### config.mk
export PLATFORM = ihp-sg13g2
export DESIGN_NAME = frame_ram_writer_flat
export DESIGN_NICKNAME = d
export VERILOG_FILES = /design/src/rtl/frame_ram_writer_pkg.sv /design/src/rtl/frame_ram_writer_if.sv /design/src/rtl/frame_addr_calc.sv /design/src/rtl/frame_ram_writer.sv /design/src/flat_wrapper.sv
export SDC_FILE = /design/constraint.sdc
export NUM_CORES = 1
export LEC_CHECK = 0
export BUFFER_PORTS_ARGS = -buffer_cell sg13g2_buf_2
export CORE_MARGIN = 18
export CORE_UTILIZATION = 26
export CTS_CLUSTER_DIAMETER = 30
export DETAILED_ROUTE_END_ITERATION = 10
export GPL_TIMING_DRIVEN = 1
export PLACE_DENSITY_LB_ADDON = 0.1
export SLEW_MARGIN = 0
export SYNTH_ARGS = -nofsm -noshare
export SYNTH_HDL_FRONTEND = slang
export SYNTH_SLANG_ARGS = --single-unit
### constraint.sdc
create_clock -name clk -period 2.1 [get_ports clk]
set_clock_uncertainty 0.2 [all_clocks]
set_input_delay 0.315 -clock clk [delete_from_list [all_inputs] [get_ports clk]]
set_output_delay 0.315 -clock clk [all_outputs]
set_load 0.005 [all_outputs]
### src/rtl/frame_ram_writer_pkg.sv
// frame_ram_writer_pkg: shared LED frame geometry constants and the writer FSM state type
package litspin_pkg;
    localparam int LEDS_PER_HALF   = 16;
    localparam int HALVES          = 2;
    localparam int COLORS          = 3;
    localparam int ANGLES          = 64;
    localparam int BYTES_PER_ANGLE = 96;
    localparam int BYTES_PER_HALF  = LEDS_PER_HALF * COLORS;
    localparam int BANK_OFFSET     = 8192;
    typedef enum logic [1:0] {ST_IDLE, ST_WRITE, ST_DONE} state_t;
endpackage

### src/rtl/frame_ram_writer_if.sv
// frame_ram_writer_if: byte stream handshake into the frame RAM writer
interface frame_ram_writer_if;
    logic [7:0] data_in;
    logic       data_valid;
    logic       sof;
    logic       data_ready;
    modport master (output data_in, data_valid, sof, input data_ready);
    modport slave  (input data_in, data_valid, sof, output data_ready);
endinterface

### src/rtl/frame_addr_calc.sv
// frame_addr_calc: frame offset of one colour byte, same mapping as the LED read side
module frame_addr_calc
    import litspin_pkg::*;
#(
    parameter int CURRENT_LED_WIDTH = 4,
    parameter int ANGLE_WIDTH       = 6,
    parameter int W_ADDR_WIDTH      = 14
) (
    input  logic [ANGLE_WIDTH-1:0]       i_angle,
    input  logic                         i_half,
    input  logic [CURRENT_LED_WIDTH-1:0] i_led,
    input  logic [1:0]                   i_color,
    output logic [W_ADDR_WIDTH-1:0]      o_offset
);
    assign o_offset = W_ADDR_WIDTH'(i_angle) * W_ADDR_WIDTH'(BYTES_PER_ANGLE)
                    + W_ADDR_WIDTH'(i_half) * W_ADDR_WIDTH'(BYTES_PER_HALF)
                    + W_ADDR_WIDTH'(i_led) * W_ADDR_WIDTH'(COLORS)
                    + W_ADDR_WIDTH'(i_color);
endmodule

### src/rtl/frame_ram_writer.sv
// frame_ram_writer: writes an sof-framed colour byte stream into frame RAM; FRAME_DOUBLE_BUFFER_EN enables bank ping-pong
module frame_ram_writer
    import litspin_pkg::*;
#(
    parameter int CURRENT_LED_WIDTH = 4,
    parameter int ANGLE_WIDTH       = 6,
    parameter int W_ADDR_WIDTH      = 14
) (
    input  logic                    clk,
    input  logic                    nrst,
    frame_ram_writer_if.slave       s_if,
    output logic                    w_en,
    output logic [W_ADDR_WIDTH-1:0] w_addr,
    output logic [7:0]              w_data,
    output logic                    rd_bank,
    output logic                    frame_done,
    output logic                    sync_err
);
    state_t                         r_state;
    logic [ANGLE_WIDTH-1:0]         r_angle, w_angle, w_n_angle;
    logic                           r_half, w_half, w_n_half;
    logic [CURRENT_LED_WIDTH-1:0]   r_led, w_led, w_n_led;
    logic [1:0]                     r_color, w_color, w_n_color;
    logic                           w_acc, w_wr, w_sof_err, w_last;
    logic                           w_c_wrap, w_l_wrap, w_h_wrap, w_a_wrap;
    logic                           w_write_bank;
    logic [W_ADDR_WIDTH-1:0]        w_offset;

    assign s_if.data_ready = r_state != ST_DONE;
    assign frame_done      = r_state == ST_DONE;

`ifdef FRAME_DOUBLE_BUFFER_EN
    logic r_rd_bank;
    assign rd_bank      = r_rd_bank;
    assign w_write_bank = ~r_rd_bank;
    // hand the just-completed bank to the reader as the FSM leaves DONE
    always_ff @(posedge clk) begin
        if (!nrst)
            r_rd_bank <= 1'b0;
        else if (r_state == ST_DONE)
            r_rd_bank <= ~r_rd_bank;
    end
`else
    assign rd_bank      = 1'b0;
    assign w_write_bank = 1'b0;
`endif

    // an sof byte always lands at offset 0, so it selects zero indices instead of the counters
    always_comb begin
        w_acc     = s_if.data_valid && s_if.data_ready;
        w_wr      = w_acc && (s_if.sof || r_state == ST_WRITE);
        w_sof_err = w_acc && s_if.sof && r_state == ST_WRITE;
        w_angle   = s_if.sof ? '0 : r_angle;
        w_half    = s_if.sof ? 1'b0 : r_half;
        w_led     = s_if.sof ? '0 : r_led;
        w_color   = s_if.sof ? 2'd0 : r_color;
        w_c_wrap  = w_color == 2'(COLORS - 1);
        w_l_wrap  = w_led == CURRENT_LED_WIDTH'(LEDS_PER_HALF - 1);
        w_h_wrap  = w_half == 1'(HALVES - 1);
        w_a_wrap  = w_angle == ANGLE_WIDTH'(ANGLES - 1);
        w_last    = w_c_wrap && w_l_wrap && w_h_wrap && w_a_wrap;
        w_n_color = w_c_wrap ? 2'd0 : w_color + 2'd1;
        w_n_led   = !w_c_wrap ? w_led : w_l_wrap ? '0 : w_led + 1'b1;
        w_n_half  = !(w_c_wrap && w_l_wrap) ? w_half : w_h_wrap ? 1'b0 : w_half + 1'b1;
        w_n_angle = !(w_c_wrap && w_l_wrap && w_h_wrap) ? w_angle : w_a_wrap ? '0 : w_angle + 1'b1;
    end

    frame_addr_calc #(
        .CURRENT_LED_WIDTH (CURRENT_LED_WIDTH),
        .ANGLE_WIDTH       (ANGLE_WIDTH),
        .W_ADDR_WIDTH      (W_ADDR_WIDTH)
    ) u_addr (
        .i_angle  (w_angle),
        .i_half   (w_half),
        .i_led    (w_led),
        .i_color  (w_color),
        .o_offset (w_offset)
    );

    // FSM, index counters and the registered RAM write port; counters wrap to 0 after the last byte
    always_ff @(posedge clk) begin
        if (!nrst) begin
            r_state  <= ST_IDLE;
            r_angle  <= '0;
            r_half   <= 1'b0;
            r_led    <= '0;
            r_color  <= 2'd0;
            w_en     <= 1'b0;
            w_addr   <= '0;
            w_data   <= 8'd0;
            sync_err <= 1'b0;
        end else begin
            r_state  <= r_state == ST_DONE ? ST_IDLE :
                        (w_wr && w_last)   ? ST_DONE :
                        w_wr               ? ST_WRITE : r_state;
            w_en     <= w_wr;
            sync_err <= w_sof_err;
            if (w_wr) begin
                w_addr  <= (w_write_bank ? W_ADDR_WIDTH'(BANK_OFFSET) : '0) + w_offset;
                w_data  <= s_if.data_in;
                r_angle <= w_n_angle;
                r_half  <= w_n_half;
                r_led   <= w_n_led;
                r_color <= w_n_color;
            end
        end
    end
endmodule

### src/flat_wrapper.sv
// flat-port wrapper written by rule: the top's interface ports become plain ports
module frame_ram_writer_flat import litspin_pkg::*;
#(
    parameter int CURRENT_LED_WIDTH = 4,
    parameter int ANGLE_WIDTH       = 6,
    parameter int W_ADDR_WIDTH      = 14
)
  (clk, nrst, w_en, w_addr, w_data, rd_bank, frame_done, sync_err, s_if_data_in, s_if_data_valid, s_if_sof, s_if_data_ready);
  frame_ram_writer_if s_if_i ();
  input  logic clk;
  input  logic nrst;
  output logic w_en;
  output logic [W_ADDR_WIDTH-1:0] w_addr;
  output logic [7:0] w_data;
  output logic rd_bank;
  output logic frame_done;
  output logic sync_err;
  input wire logic [$bits(s_if_i.data_in)-1:0] s_if_data_in;
  input wire logic [$bits(s_if_i.data_valid)-1:0] s_if_data_valid;
  input wire logic [$bits(s_if_i.sof)-1:0] s_if_sof;
  output wire logic [$bits(s_if_i.data_ready)-1:0] s_if_data_ready;
  assign s_if_i.data_in = s_if_data_in;
  assign s_if_i.data_valid = s_if_data_valid;
  assign s_if_i.sof = s_if_sof;
  assign s_if_data_ready = s_if_i.data_ready;
  frame_ram_writer #(.CURRENT_LED_WIDTH(CURRENT_LED_WIDTH), .ANGLE_WIDTH(ANGLE_WIDTH), .W_ADDR_WIDTH(W_ADDR_WIDTH)) u_core (.clk(clk), .nrst(nrst), .s_if(s_if_i), .w_en(w_en), .w_addr(w_addr), .w_data(w_data), .rd_bank(rd_bank), .frame_done(frame_done), .sync_err(sync_err));
endmodule
* After elaboration in Yosys (flattened, before gate mapping)
Index checks and enable logic that the tools add are counted.
Cells by class: add/subtract/negate cells 7, $mul 3, mux-type cells 13, equal/unequal tests 6, div/mod/pow operators 0, shifts and indexed selects 0, order comparisons 0, bitwise gates (word level) 1, reductions and logical operators 12
Operators by type and width (count):
- $mux W6 | 3
- $add A13 B7 Y14 | 1
- $add A14 B2 Y14 | 1
- $add A14 B6 Y14 | 1
- $mux W4 | 3
- $logic_and A1 B1 Y1 | 8
- $mul A6 B2 Y8 const B | 1
- $mux W2 | 4
- $add A6 B1 Y6 const B | 1
- $eq A6 B6 Y1 const B | 1
- $mul A4 B2 Y6 const B | 1
- $add A4 B1 Y4 const B | 1
- $eq A2 B2 Y1 const B | 2
- $eq A4 B4 Y1 const B | 1
- $mul A1 B2 Y3 const B | 1
- $mux W1 | 3
- $reduce_or A3 Y1 | 1
- $add A2 B1 Y2 const B | 1
- $eq A2 B1 Y1 const B | 1
- $ne A2 B2 Y1 const B | 1
- $reduce_bool A2 Y1 | 1
- $reduce_or A2 Y1 | 1
- $add A1 B1 Y1 const B | 1
- $logic_or A1 B1 Y1 | 1
- $not A1 Y1 | 1
Storage, ports and cells: memories kept 0, output and inout port bits 27, input bits 12, bits in read-only memories 0, bits in latches 0, RAM bits 0, register bits after elaboration 39, logic and storage cells 52

* Depth between registers and ports, before layout
Gate-level depths: netlist (run 1).
depth in word-level cells 7, gate-level depth with buffers 9, depth with buffers taken out 8

* Modules after synthesis
A second synthesis (run 1) with hierarchy kept.
Second synthesis, totals: cell total of the unflattened synthesis 368, area, all modules 5005.6 um^2
Modules (own cells, without submodules):
- frame_ram_writer | sequential area each 1910.6 um^2, area an instance 3637.8 um^2, instances 1, cells each 234
- frame_addr_calc | sequential area each 0.0 um^2, area an instance 1367.8 um^2, instances 1, cells each 134

* Worst setup path before layout (run 1)
No wires, ideal clock.
path kind reg2reg, from register u_core.r_color[1], to register u_core.w_addr[11], slack 410 ps, buffers on the path 1, data required time 1780 ps, arrival time 1371 ps, clock period less this slack 1690 ps, library setup time 120 ps, cell stages (with the launch flop) 10, cell sequence dfrbpq_1 -> buf_16 -> and2_1 -> o21ai_1 -> a221oi_1 -> a21o_2 -> a22oi_1 -> nor3_2 -> mux2_1 -> nand2b_1
Between the ends: cells in the longest elaborated chain, start to end 2
RTL lines:
- start: declaration | RTL line frame_ram_writer.sv:23 | logic [1:0] r_color, w_color, w_n_color;
- start signal: assignment | RTL line frame_ram_writer.sv:104 | r_color <= w_n_color;
- $mux W2 | RTL line frame_ram_writer.sv:56 | w_color = s_if.sof ? 2'd0 : r_color;
- $add A14 B2 Y14 | RTL line frame_addr_calc.sv:18 | + W_ADDR_WIDTH'(i_color);
- end signal: assignment | RTL line frame_ram_writer.sv:99 | w_addr <= (w_write_bank ? W_ADDR_WIDTH'(BANK_OFFSET) : '0) + w_offset;
- end: declaration | RTL line frame_ram_writer.sv:13 | output logic [W_ADDR_WIDTH-1:0] w_addr,
No other way between the ends. A chain may end at the register's enable or synchronous reset.

* Final worst setup path (run 1)
Same ends and word-level chain as after synthesis.

==> impl_metrics.env, run 1 <==
export IMPL_min_period_ns=1.84
export IMPL_critPathMaxStageDelay_ns=0.27
export IMPL_netlist_top_cell_by_area="dfrbpq_1"
export IMPL_ys_seq_area_share_pct=39.4
export IMPL_firstDrtPassIters=4
export IMPL_ctsResizeCount=0
export IMPL_post_synth_inst_count=333
export IMPL_cts_inserted_buffers=9
export IMPL_maxCapViolations=0
export IMPL_syn_cell_area_mm2=0.00472
export IMPL_grt_max_degree=9
export IMPL_hold_end="u_core.w_data[3]"
export IMPL_hp_class="in -> reg"
export IMPL_path_max_fanout=8
export IMPL_clock_insertion_delay_at_the_later_pin_of_the_skew_report_ns=0.23
export IMPL_die_h_um=171
export IMPL_worstMarginPinSlew_ns=0.282
export IMPL_post_drt_via_cell_ratio=5.59
export IMPL_floorplan_initialDensity_pct=26.5
export IMPL_drv_slew=0
export IMPL_critPathArrivalTime_ns=1.76
export IMPL_ant_nets=0
export IMPL_placeable_core_region_mm2=0.0178
export IMPL_global_route_usage_metal4_pct=0
export IMPL_placedCellCount=416
export IMPL_path_cells="nor2_1 > or2_2 > a221oi_1 > a21o_2 > a22oi_1 > nor3_2 > mux2_1 > nand2b_1"
export IMPL_utilization_pct=30.3
export IMPL_pins_over_their_fanout_limit=0
export IMPL_post_cts_repair_setup_buffers=0
export IMPL_synthesized_area_divided_by_synthesized_cell_count_um2=14.2
export IMPL_syn2layout_area_growth_pct=14.0
export IMPL_total_leakage_power_nw=785
export IMPL_global_route_usage_over_all_layers_pct=4.87
export IMPL_slew_limit_headroom_pct=88.8
export IMPL_cell_count_final_fillers_out=427
export IMPL_grt_antenna_before_repair=0
export IMPL_worstSetupPathType="reg -> reg"
export IMPL_metal2_usage_pct=10.7
export IMPL_clock_tree_htree_level_count=3
export IMPL_timing_rr_end="u_core.w_addr[11]"
export IMPL_worstHoldStart="s_if_data_in[3]"
export IMPL_clock_pin_slew_reported_for_the_worst_setup_and_hold_paths_after_clock_tree_synthesis_ns=0.05
export IMPL_clkSinkCount=38
export IMPL_r2r_setup_slack_ns=0.26
export IMPL_powerDensity_mw_per_mm2=269
export IMPL_final_period_utilization_pct=87.6
export IMPL_cp_end_kind="flip-flop"
export IMPL_first_global_vias=2614
export IMPL_hold_depth=3
export IMPL_ys_dominant_reg_cell="dfrbpq_1"
export IMPL_clock_tree_root_cell="buf_4"
export IMPL_die_width_um=171
export IMPL_hold_viol=0
export IMPL_synth_warnings=1
export IMPL_grt_use_metal3_pct=8.95
export IMPL_final_fill_count=1236
export IMPL_ys_ff_latch=38
export IMPL_die_area_mm2=0.0291
export IMPL_number_of_library_cell_types_mapped_by_synthesis=40
export IMPL_reg2reg_from="u_core.r_color[1]"
export IMPL_avgRoutedWirePerCell_um=22.9
export IMPL_ctsHoldBuffers=0
export IMPL_totalWireLength_um=9780
export IMPL_placementRows=35
export IMPL_grt_setup_unrepaired="false"
export IMPL_drive_gt1_share_pct=13.8
export IMPL_synth_top_area_share_pct=39.4
export IMPL_grt_pass1_wl_um=16100
export IMPL_ios=39
export IMPL_detailroute_via_count=2386
export IMPL_multi_input_area_mm2=0.00242
export IMPL_outcome="complete, no violations"
export IMPL_layout_cell_area_non_filler_mm2=0.00538
export IMPL_register_area_mm2=0.00186
export IMPL_tap_cell_count=0
export IMPL_setup_viol=0
export IMPL_dp_final_hpwl_um=7720
export IMPL_drt_drc_violations_left=0
export IMPL_gr_max_usage_layer="Metal2"
export IMPL_cp_start_kind="flip-flop"
export IMPL_crit_required_ns=2.02
export IMPL_synth_top_cells_by_area="dfrbpq_1 39%, nand2_1 7.1%, a21oi_1 6.2%"
export IMPL_critPathSlowestCell="dfrbpq_1"
export IMPL_fmax_ghz=0.543
export IMPL_tritoncts="done"
export IMPL_final_nets=439
export IMPL_portBuffers=36
export IMPL_globalRoute_totalOverflow=0
export IMPL_worst_r2r_path_depth=8
export IMPL_placed_area_mm2=0.00524
export IMPL_place_congestion=0.500
export IMPL_setup_tns_final_ns=0
export IMPL_drt_first_iter_violations=117
export IMPL_power_ir_vdd_worst_uv=2570
export IMPL_clk_path_buf_depth=2
export IMPL_ant_diodes=0
[placed cells by master, fill, tap and decap left out, types with 2 or more instances in the layout]
cell,Yosys,layout
xnor2_1,15,15
a21oi_1,32,32
mux2_1,5,5
buf_4,2,9
tielo,1,2
xor2_1,3,3
and2_1,4,4
nand2b_1,4,4
tiehi,1,38
nand4_1,5,5
nand3_1,14,14
nor3_1,13,13
and3_1,2,2
nand3b_1,3,3
nor3_2,3,3
buf_2,0,37
or2_2,2,2
nand2_1,46,46
o21ai_1,26,26
buf_1,19,36
a22oi_1,10,10
dfrbpq_1,38,38
nor4_1,2,2
nor2b_1,11,11
a21o_1,2,2
or2_1,2,2
nor2_1,37,37
inv_1,12,14
and4_1,2,2
[routing by layer]
metal,vias up,wire [µm]
Metal5,-,0
Metal4,0,46
Metal3,17,5040
Metal2,1074,4690
Metal1,1295,-
[critical path, delay by kind of cell (launching register included)]
kind	cells	cell delay, ns
AO/OA/AOI/OAI	3	0.64
flip-flops	1	0.27
multiplexers	1	0.18
AND/OR/NAND/NOR	4	0.45
[metrics by stage]
stage | worst slack [ns] | total power [mW] | hold WS [ns]
after detailed placement | 0.161 | 1.11 | 0.0833
final | 0.260 | 1.45 | 0.0552
after CTS | 0.251 | 1.47 | 0.0380
after floorplan | 0.410 | 1.08 | 0.0742
after global routing | 0.0790 | 1.51 | 0.0284
after global placement | 0.215 | 1.11 | 0.0857
[worst max-delay path by stage]
stage | slack [ns] | start | to
6_report | 0.26 | u_core.r_color[1] | u_core.w_addr[11]
5_1_grt | 0.08 | u_core.r_color[1] | u_core.w_addr[11]
4_1_cts | 0.25 | u_core.r_led[3] | u_core.w_addr[11]
3_5_place_dp | 0.16 | s_if_sof | u_core.r_state[1]
3_3_place_gp | 0.21 | s_if_sof | u_core.r_state[1]
2_1_floorplan | 0.41 | u_core.r_color[1] | u_core.w_addr[11]
[report_power, final]
part           switching (mW)  internal [mW]
sequential            0.00763          0.998
combinational          0.0600         0.0327
clock                   0.187          0.160
total                   0.254           1.19
[Yosys cell counts (2+ instances only)]
cell type,n
nor4_1,2
xnor2_1,15
buf_1,19
nor2_1,37
or2_2,2
and3_1,2
mux2_1,5
xor2_1,3
a21o_1,2
nand2b_1,4
buf_4,2
nor2b_1,11
nand4_1,5
nand2_1,46
dfrbpq_1,38
and4_1,2
o21ai_1,26
nor3_2,3
a22oi_1,10
nor3_1,13
and2_1,4
buf_8,6
or2_1,2
nand3_1,14
inv_1,12
a21oi_1,32
nand3b_1,3
[cells by family after synthesis]
logic type | count (synthesis) | synth area share (%)
multiplexers | 5 | 1.92
buffers and inverters | 41 | 9.04
XOR/XNOR | 18 | 5.54
flip-flops | 38 | 39.4
other | 2 | 0.308
AO/OA/AOI/OAI | 73 | 14.9
AND/OR/NAND/NOR | 156 | 28.8
[flip-flops by register name, summed over array words and instances, names as in the netlist]
| signal | flops |
|---|---|
| u_core.w_en | 1 |
| u_core.w_data | 8 |
| u_core.w_addr | 13 |
| u_core.r_led | 4 |
| u_core.r_state | 2 |
| u_core.r_color | 2 |
| u_core.r_half | 1 |
| u_core.r_angle | 6 |
| u_core.sync_err | 1 |
[layout make-up]
class / count / area share [%]
multi-input cells: 252 / 44.9
flip-flops and latches: 38 / 34.6
repair buffers: 73 / 11.1
tie cells: 40 / 5.40
clock buffers: 9 / 2.43
inverters: 13 / 1.35
clock inverters: 2 / 0.202
Note: power is estimated with default switching activity, not from simulation.
==> inputs of run 2 (changes only) <==
==> constraint.sdc (replaced) <==
create_clock -name clk -period 1.6 [get_ports clk]
set_clock_uncertainty 0.2 [all_clocks]
set_input_delay 0.24 -clock clk [delete_from_list [all_inputs] [get_ports clk]]
set_output_delay 0.24 -clock clk [all_outputs]
set_load 0.005 [all_outputs]
==> run 2 against run 1 <==
Effect of this change: the flow now finishes with violations (setup timing); sequential cell count unchanged; clock power grew 46%; via count rose by 9.9%; sequential power grew 31%; first-iteration DRC count rose by 31%; maximum frequency grew 11%; die area stayed put; final area increased by 16%; setup slack got worse by 0.32 ns; non-clock buffer count increased by 72.
==> impl_metrics.env, run 2 (synthesized netlist as in run 1, its figures left out) <==
export IMPL_power_share_combinational_pct=7.6
export IMPL_setup_viol=5
export IMPL_firstDrtPassIters=4
export IMPL_grt_max_degree=9
export IMPL_clock_tree_root_cell="buf_4"
export IMPL_hp_class="in -> reg"
export IMPL_cp_start_kind="flip-flop"
export IMPL_final_cell_mix="81 x buf_1, 55 x buf_2, 43 x nand2_1"
export IMPL_drt_first_iter_violations=153
export IMPL_grt_antenna_before_repair=0
export IMPL_slew_limit_headroom_pct=91.5
export IMPL_pins_over_their_fanout_limit=0
export IMPL_utilization_pct=35.0
export IMPL_worstMarginPinSlew_ns=0.212
export IMPL_min_period_ns=1.66
export IMPL_max_flop_register="u_core.w_addr"
export IMPL_tap_cell_count=0
export IMPL_max_ffs_per_register=13
export IMPL_grt_setup_unrepaired="true"
export IMPL_reg2reg_from="u_core.r_led[2]"
export IMPL_outcome="finished with violations"
export IMPL_critPathArrivalTime_ns=1.58
export IMPL_placeable_core_region_mm2=0.0178
export IMPL_worst_slack_ns=-0.0583
export IMPL_ant_nets=0
export IMPL_die_width_um=171
export IMPL_fmax_ghz=0.603
export IMPL_first_global_vias=2807
export IMPL_detailroute_via_count=2623
export IMPL_path_max_fanout=7
export IMPL_clock_insertion_delay_at_the_later_pin_of_the_skew_report_ns=0.24
export IMPL_r2r_setup_slack_ns=-0.06
export IMPL_crit_required_ns=1.52
export IMPL_clock_pin_slew_reported_for_the_worst_setup_and_hold_paths_after_clock_tree_synthesis_ns=0.05
export IMPL_final_nets=511
export IMPL_metal4RoutedLength_um=160
export IMPL_hold_end="u_core.w_addr[12]"
export IMPL_net_switching_power_uw=358
export IMPL_floorplan_initialDensity_pct=26.5
export IMPL_timing_rr_end="u_core.w_addr[11]"
export IMPL_totalWireLength_um=10900
export IMPL_placementRows=35
export IMPL_failed_checks="setup timing"
export IMPL_top_layer="Metal4"
export IMPL_worstHoldStart="nrst"
export IMPL_die_h_um=171
export IMPL_powerDensity_mw_per_mm2=318
export IMPL_power_frac_clock_pct=25.8
export IMPL_dp_final_hpwl_um=8480
export IMPL_avgRoutedWirePerCell_um=21.5
export IMPL_drive_gt1_share_pct=20.6
export IMPL_total_leakage_power_nw=737
export IMPL_clk_path_buf_depth=2
export IMPL_globalRoute_totalOverflow=0
export IMPL_hold_viol=0
export IMPL_placedCellCount=473
export IMPL_maxCapViolations=0
export IMPL_worst_r2r_path_depth=9
export IMPL_tritoncts="done"
export IMPL_most_common_library_cell_in_the_layout_ignoring_fill_and_taps="buf_1"
export IMPL_global_route_usage_over_all_layers_pct=5.37
export IMPL_grt_pass1_wl_um=17600
export IMPL_power_switching_fraction_pct=18.1
export IMPL_cell_count_final_fillers_out=504
export IMPL_wirelength_metal2_um=5440
export IMPL_post_drt_via_cell_ratio=5.20
export IMPL_drt_drc_violations_left=0
export IMPL_clock_tree_htree_level_count=3
export IMPL_hold_depth=3
export IMPL_regs_by_ff_count="u_core.w_addr x13, u_core.w_data x8, u_core.r_angle x6"
export IMPL_ant_diodes=0
export IMPL_ios=39
export IMPL_final_fill_count=1234
export IMPL_clkSinkCount=38
export IMPL_cp_end_kind="flip-flop"
export IMPL_portBuffers=36
export IMPL_final_period_utilization_pct=104
export IMPL_syn2layout_area_growth_pct=31.8
export IMPL_place_congestion=0.504
export IMPL_sequentialPowerShare_pct=66.7
export IMPL_cts_inserted_buffers=9
export IMPL_worstSetupPathType="reg -> reg"
export IMPL_dpl_worst_slack_ns=-0.168
export IMPL_drv_slew=0
export IMPL_die_area_mm2=0.0291
export IMPL_internal_power_mw=1.62
export IMPL_power_ir_vdd_worst_uv=2050
export IMPL_metal3_wirelength_um=5250
run 2: stage by stage:
| stage | power, mW | setup TNS, ns | hold WS [ns] | instance area, µm² |
|---|---|---|---|---|
| 2_1_floorplan | 1.42 | -0.0430 | 0.0742 | 5000 |
| 3_3_place_gp | 1.47 | -3.32 | 0.0807 | 5720 |
| 3_5_place_dp | 1.47 | -2.73 | 0.0843 | 5720 |
| 4_1_cts | 2.01 | -0.316 | 0.000804 | 6130 |
| 5_1_grt | 2.08 | -1.78 | 0.00257 | 6220 |
| 6_report | 1.98 | -0.149 | 0.0186 | 6220 |
run 2: area by class of cell:
class	count	area, µm²	area share (%)
inverter	13	72.6	1.17
clock inverter	2	10.9	0.175
multi-input combinational	252	2490	40.1
timing repair buffer	145	1310	21.1
sequential	38	1870	30.1
tie	40	290	4.67
clock buffer	14	167	2.68
run 2: worst max-delay path by stage:
| stage | from | cells after the start | end |
|---|---|---|---|
| after floorplan | u_core.r_color[1] | 9 | u_core.w_addr[11] |
| after global placement | s_if_sof | 10 | u_core.w_addr[1] |
| after detailed placement | s_if_sof | 10 | u_core.w_data[2] |
| after CTS | u_core.r_color[1] | 9 | u_core.w_addr[11] |
| after global routing | u_core.r_led[3] | 9 | u_core.w_addr[11] |
| final | u_core.r_led[2] | 9 | u_core.w_addr[11] |
run 2: per-layer routing:
layer	GRT usage [%]	vias up
Metal1	-	1449
Metal5	0	-
Metal4	0	0
Metal3	9.34	33
Metal2	12.4	1141
run 2: power by group through the flow:
stage / registers [mW] / logic (mW) / clock network, mW
final: 1.32 / 0.150 / 0.509
after global routing: 1.32 / 0.172 / 0.588
after detailed placement: 1.34 / 0.138 / 0
after global placement: 1.34 / 0.138 / 0
after CTS: 1.32 / 0.151 / 0.540
after floorplan: 1.34 / 0.0791 / 0
run 2: repair_timing:
item | in CTS | in global routing
pin swaps | 12 | 19
cloned | 0 | 0
hold endpoints to repair | 8 | 0
setup endpoints to repair | 11 | 20
hold buffers | 8 | 0
gates resized for setup | 15 | 16
setup buffers | 6 | 5
run 2: worst max-delay path: stages, from the launching register on:
cell	delay (ns)
dfrbpq_2	0.23
or2_2	0.10
o21ai_1	0.05
a221oi_1	0.19
a21o_2	0.17
a22oi_1	0.12
buf_8	0.12
nor3_2	0.11
mux2_1	0.18
nand2b_1	0.07
==> inputs of run 3 (changes only) <==
--- a/config.mk
+++ b/config.mk
@@ -5,11 +5,12 @@
 export SDC_FILE = /design/constraint.sdc
 export NUM_CORES = 1
 export LEC_CHECK = 0
-export BUFFER_PORTS_ARGS = -buffer_cell sg13g2_buf_2
+export ABC_AREA = 1
 export CORE_MARGIN = 18
 export CORE_UTILIZATION = 26
 export CTS_CLUSTER_DIAMETER = 30
 export DETAILED_ROUTE_END_ITERATION = 10
+export DONT_BUFFER_PORTS = 1
 export GPL_TIMING_DRIVEN = 1
 export PLACE_DENSITY_LB_ADDON = 0.1
 export SLEW_MARGIN = 0
==> constraint.sdc (replaced) <==
create_clock -name clk -period 1.35 [get_ports clk]
set_clock_uncertainty 0.2 [all_clocks]
set_input_delay 0.2025 -clock clk [delete_from_list [all_inputs] [get_ports clk]]
set_output_delay 0.2025 -clock clk [all_outputs]
set_load 0.005 [all_outputs]
==> run 3 against run 2 <==
Effect of this change: sequential power increased by 23%; the flow still finishes with violations (setup timing); synthesized area shrank 11%; die area decreased by 8.8%.
==> impl_metrics.env, run 3 <==
export IMPL_grt_max_degree=28
export IMPL_drt_drc_violations_left=0
export IMPL_detailroute_via_count=2501
export IMPL_setup_tns_final_ns=-6.91
export IMPL_fin_worst_hold_slack_ns=0.00781
export IMPL_placedCellCount=456
export IMPL_cell_count_final_fillers_out=521
export IMPL_crit_path_start="u_core.r_color[1]"
export IMPL_sequentialPowerShare_pct=66.4
export IMPL_globalRoute_totalOverflow=0
export IMPL_netlist_top_cells_count="53 x inv_1, 41 x a21oi_1, 38 x dfrbpq_1"
export IMPL_final_period_utilization_pct=136
export IMPL_firstDrtPassIters=4
export IMPL_ys_ff_latch=38
export IMPL_ys_dominant_reg_cell="dfrbpq_1"
export IMPL_max_flop_register="u_core.w_addr"
export IMPL_outcome="finished with violations"
export IMPL_critPathArrivalTime_ns=1.74
export IMPL_drv_slew=0
export IMPL_synth_top_area_share_pct=44.4
export IMPL_die_h_um=163
export IMPL_power_frac_clock_pct=24.6
export IMPL_grt_antenna_before_repair=0
export IMPL_synth_warnings=1
export IMPL_failed_checks="setup timing"
export IMPL_maxCapViolations=0
export IMPL_hp_class="in -> reg"
export IMPL_first_global_vias=2718
export IMPL_layout_cell_area_non_filler_mm2=0.00622
export IMPL_clock_tree_htree_level_count=3
export IMPL_min_period_ns=1.83
export IMPL_yosys_cell_count_top_type="inv_1"
export IMPL_timing_rr_end="u_core.r_angle[4]"
export IMPL_worstMarginPinSlew_ns=0.195
export IMPL_utilization_pct=39.4
export IMPL_path_max_fanout=3
export IMPL_place_congestion=0.461
export IMPL_cp_end_kind="flip-flop"
export IMPL_tritoncts="done"
export IMPL_clock_insertion_delay_at_the_later_pin_of_the_skew_report_ns=0.24
export IMPL_netlist_top_cell_by_area="dfrbpq_1"
export IMPL_drt_first_iter_violations=93
export IMPL_most_common_library_cell_in_the_layout_ignoring_fill_and_taps="buf_1"
export IMPL_crit_required_ns=1.26
export IMPL_final_cell_mix="140 x buf_1, 45 x inv_1, 38 x tiehi"
export IMPL_report_power_total_mw=2.45
export IMPL_worst_slack_ns=-0.483
export IMPL_dp_final_hpwl_um=6740
export IMPL_die_area_mm2=0.0266
export IMPL_final_fill_count=1039
export IMPL_die_width_um=163
export IMPL_ant_diodes=0
export IMPL_tap_cell_count=0
export IMPL_placed_area_mm2=0.00528
export IMPL_global_route_usage_over_all_layers_pct=5.33
export IMPL_clk_path_buf_depth=2
export IMPL_r2r_setup_slack_ns=-0.48
export IMPL_reg2reg_from="u_core.r_color[1]"
export IMPL_post_synth_inst_count=312
export IMPL_final_nets=528
export IMPL_dpl_worst_slack_ns=-0.513
export IMPL_post_drt_via_cell_ratio=4.80
export IMPL_synthesized_area_divided_by_synthesized_cell_count_um2=13.5
export IMPL_power_ir_vdd_worst_uv=6110
export IMPL_total_leakage_power_nw=620
export IMPL_fmax_ghz=0.546
export IMPL_powerDensity_mw_per_mm2=393
export IMPL_avgRoutedWirePerCell_um=18.9
export IMPL_internal_power_mw=1.99
export IMPL_clock_pin_slew_reported_for_the_worst_setup_and_hold_paths_after_clock_tree_synthesis_ns=0.05
export IMPL_syn_cell_area_mm2=0.00420
export IMPL_grt_setup_unrepaired="true"
export IMPL_portBuffers=0
export IMPL_net_switching_power_uw=458
export IMPL_placementRows=33
export IMPL_ys_seq_area_share_pct=44.4
export IMPL_drive_gt1_share_pct=17.1
export IMPL_regs_by_ff_count="u_core.w_addr x13, u_core.w_data x8, u_core.r_angle x6"
export IMPL_grt_pass1_wl_um=16100
export IMPL_clock_tree_root_cell="buf_4"
export IMPL_critical_path_endpoint="u_core.r_angle[4]"
export IMPL_synth_top_cells_by_area="dfrbpq_1 44%, a21oi_1 8.9%, o21ai_1 7.1%"
export IMPL_power_share_combinational_pct=9.1
export IMPL_cts_inserted_buffers=9
export IMPL_worst_r2r_path_depth=21
export IMPL_syn2layout_area_growth_pct=48.2
export IMPL_cp_start_kind="flip-flop"
export IMPL_worstSetupPathType="reg -> reg"
export IMPL_ios=39
export IMPL_hold_viol=0
export IMPL_clkSinkCount=38
export IMPL_slew_limit_headroom_pct=92.2
export IMPL_ant_nets=0
export IMPL_max_ffs_per_register=13
export IMPL_totalWireLength_um=9830
export IMPL_placeable_core_region_mm2=0.0158
export IMPL_number_of_library_cell_types_mapped_by_synthesis=25
export IMPL_power_switching_fraction_pct=18.7
export IMPL_pins_over_their_fanout_limit=0
export IMPL_floorplan_initialDensity_pct=26.5
export IMPL_setup_viol=22
run 3: area by class of cell:
cell class	instances	area (µm²)	share of cell area, %
Inverter	55	356	5.72
Multi-Input combinational cell	205	2030	32.7
Sequential cell	38	1870	30.0
Tie cell	40	290	4.67
Timing Repair Buffer	167	1500	24.0
Clock buffer	14	167	2.68
Clock inverter	2	10.9	0.175
run 3: routing by layer:
metal	vias to the layer above	global-route usage [%]	wire (µm)
Metal5	-	0	0
Metal4	0	0	196
Metal3	25	8.54	4320
Metal2	1056	13.3	5310
Metal1	1420	-	-
run 3: power groups by stage:
stage	clock network (mW)	logic [mW]	registers, mW
final	0.601	0.222	1.62
after global routing	0.691	0.253	1.63
after CTS	0.632	0.206	1.63
after detailed placement	0	0.157	1.65
after global placement	0	0.156	1.65
after floorplan	0	0.112	1.63
run 3: critical path, stage by stage, from the launching register on:
cell and delay (ns):
dfrbpq_2 0.21, inv_4 0.03, nor2_2 0.10, inv_2 0.06, buf_1 0.08, nor2_2 0.06, inv_2 0.05, nor2_2 0.08
inv_2 0.06, nor3_2 0.10, inv_1 0.06, nor2_2 0.06, inv_2 0.04, nor2_2 0.06, inv_2 0.04, nor2_2 0.07
inv_2 0.05, buf_1 0.07, buf_1 0.06, buf_1 0.06, nand2_1 0.03, a221oi_1 0.07
run 3: worst min-delay path by stage:
stage	startpoint	end	slack, ns	cells past startpoint
after global placement	u_core.w_data[0]	u_core.w_data[0]	0.09	2
after floorplan	u_core.r_color[1]	u_core.r_color[1]	0.07	2
after CTS	s_if_data_valid	u_core.r_state[0]	-0.04	3
after global routing	s_if_data_valid	u_core.sync_err	0.002	3
after detailed placement	u_core.w_data[0]	u_core.w_data[0]	0.1	2
final	s_if_sof	u_core.sync_err	0.008	3
run 3: kinds of logic after synthesis:
logic type	share of synthesized area, %
AOI/OAI and AO/OA	19.6
xor gates and xnor gates	4.50
buffers and inverters	9.94
DFF	44.4
other	0.346
and+or+nand+nor	21.2
run 3: repair_timing:
item                                    in CTS  in global routing
gates resized for setup                     31                 37
pin swaps                                   19                 26
endpoints found under the setup margin      24                 37
hold buffers                                10                  1
setup buffers                               68                 10
endpoints found under the hold margin       29                  1
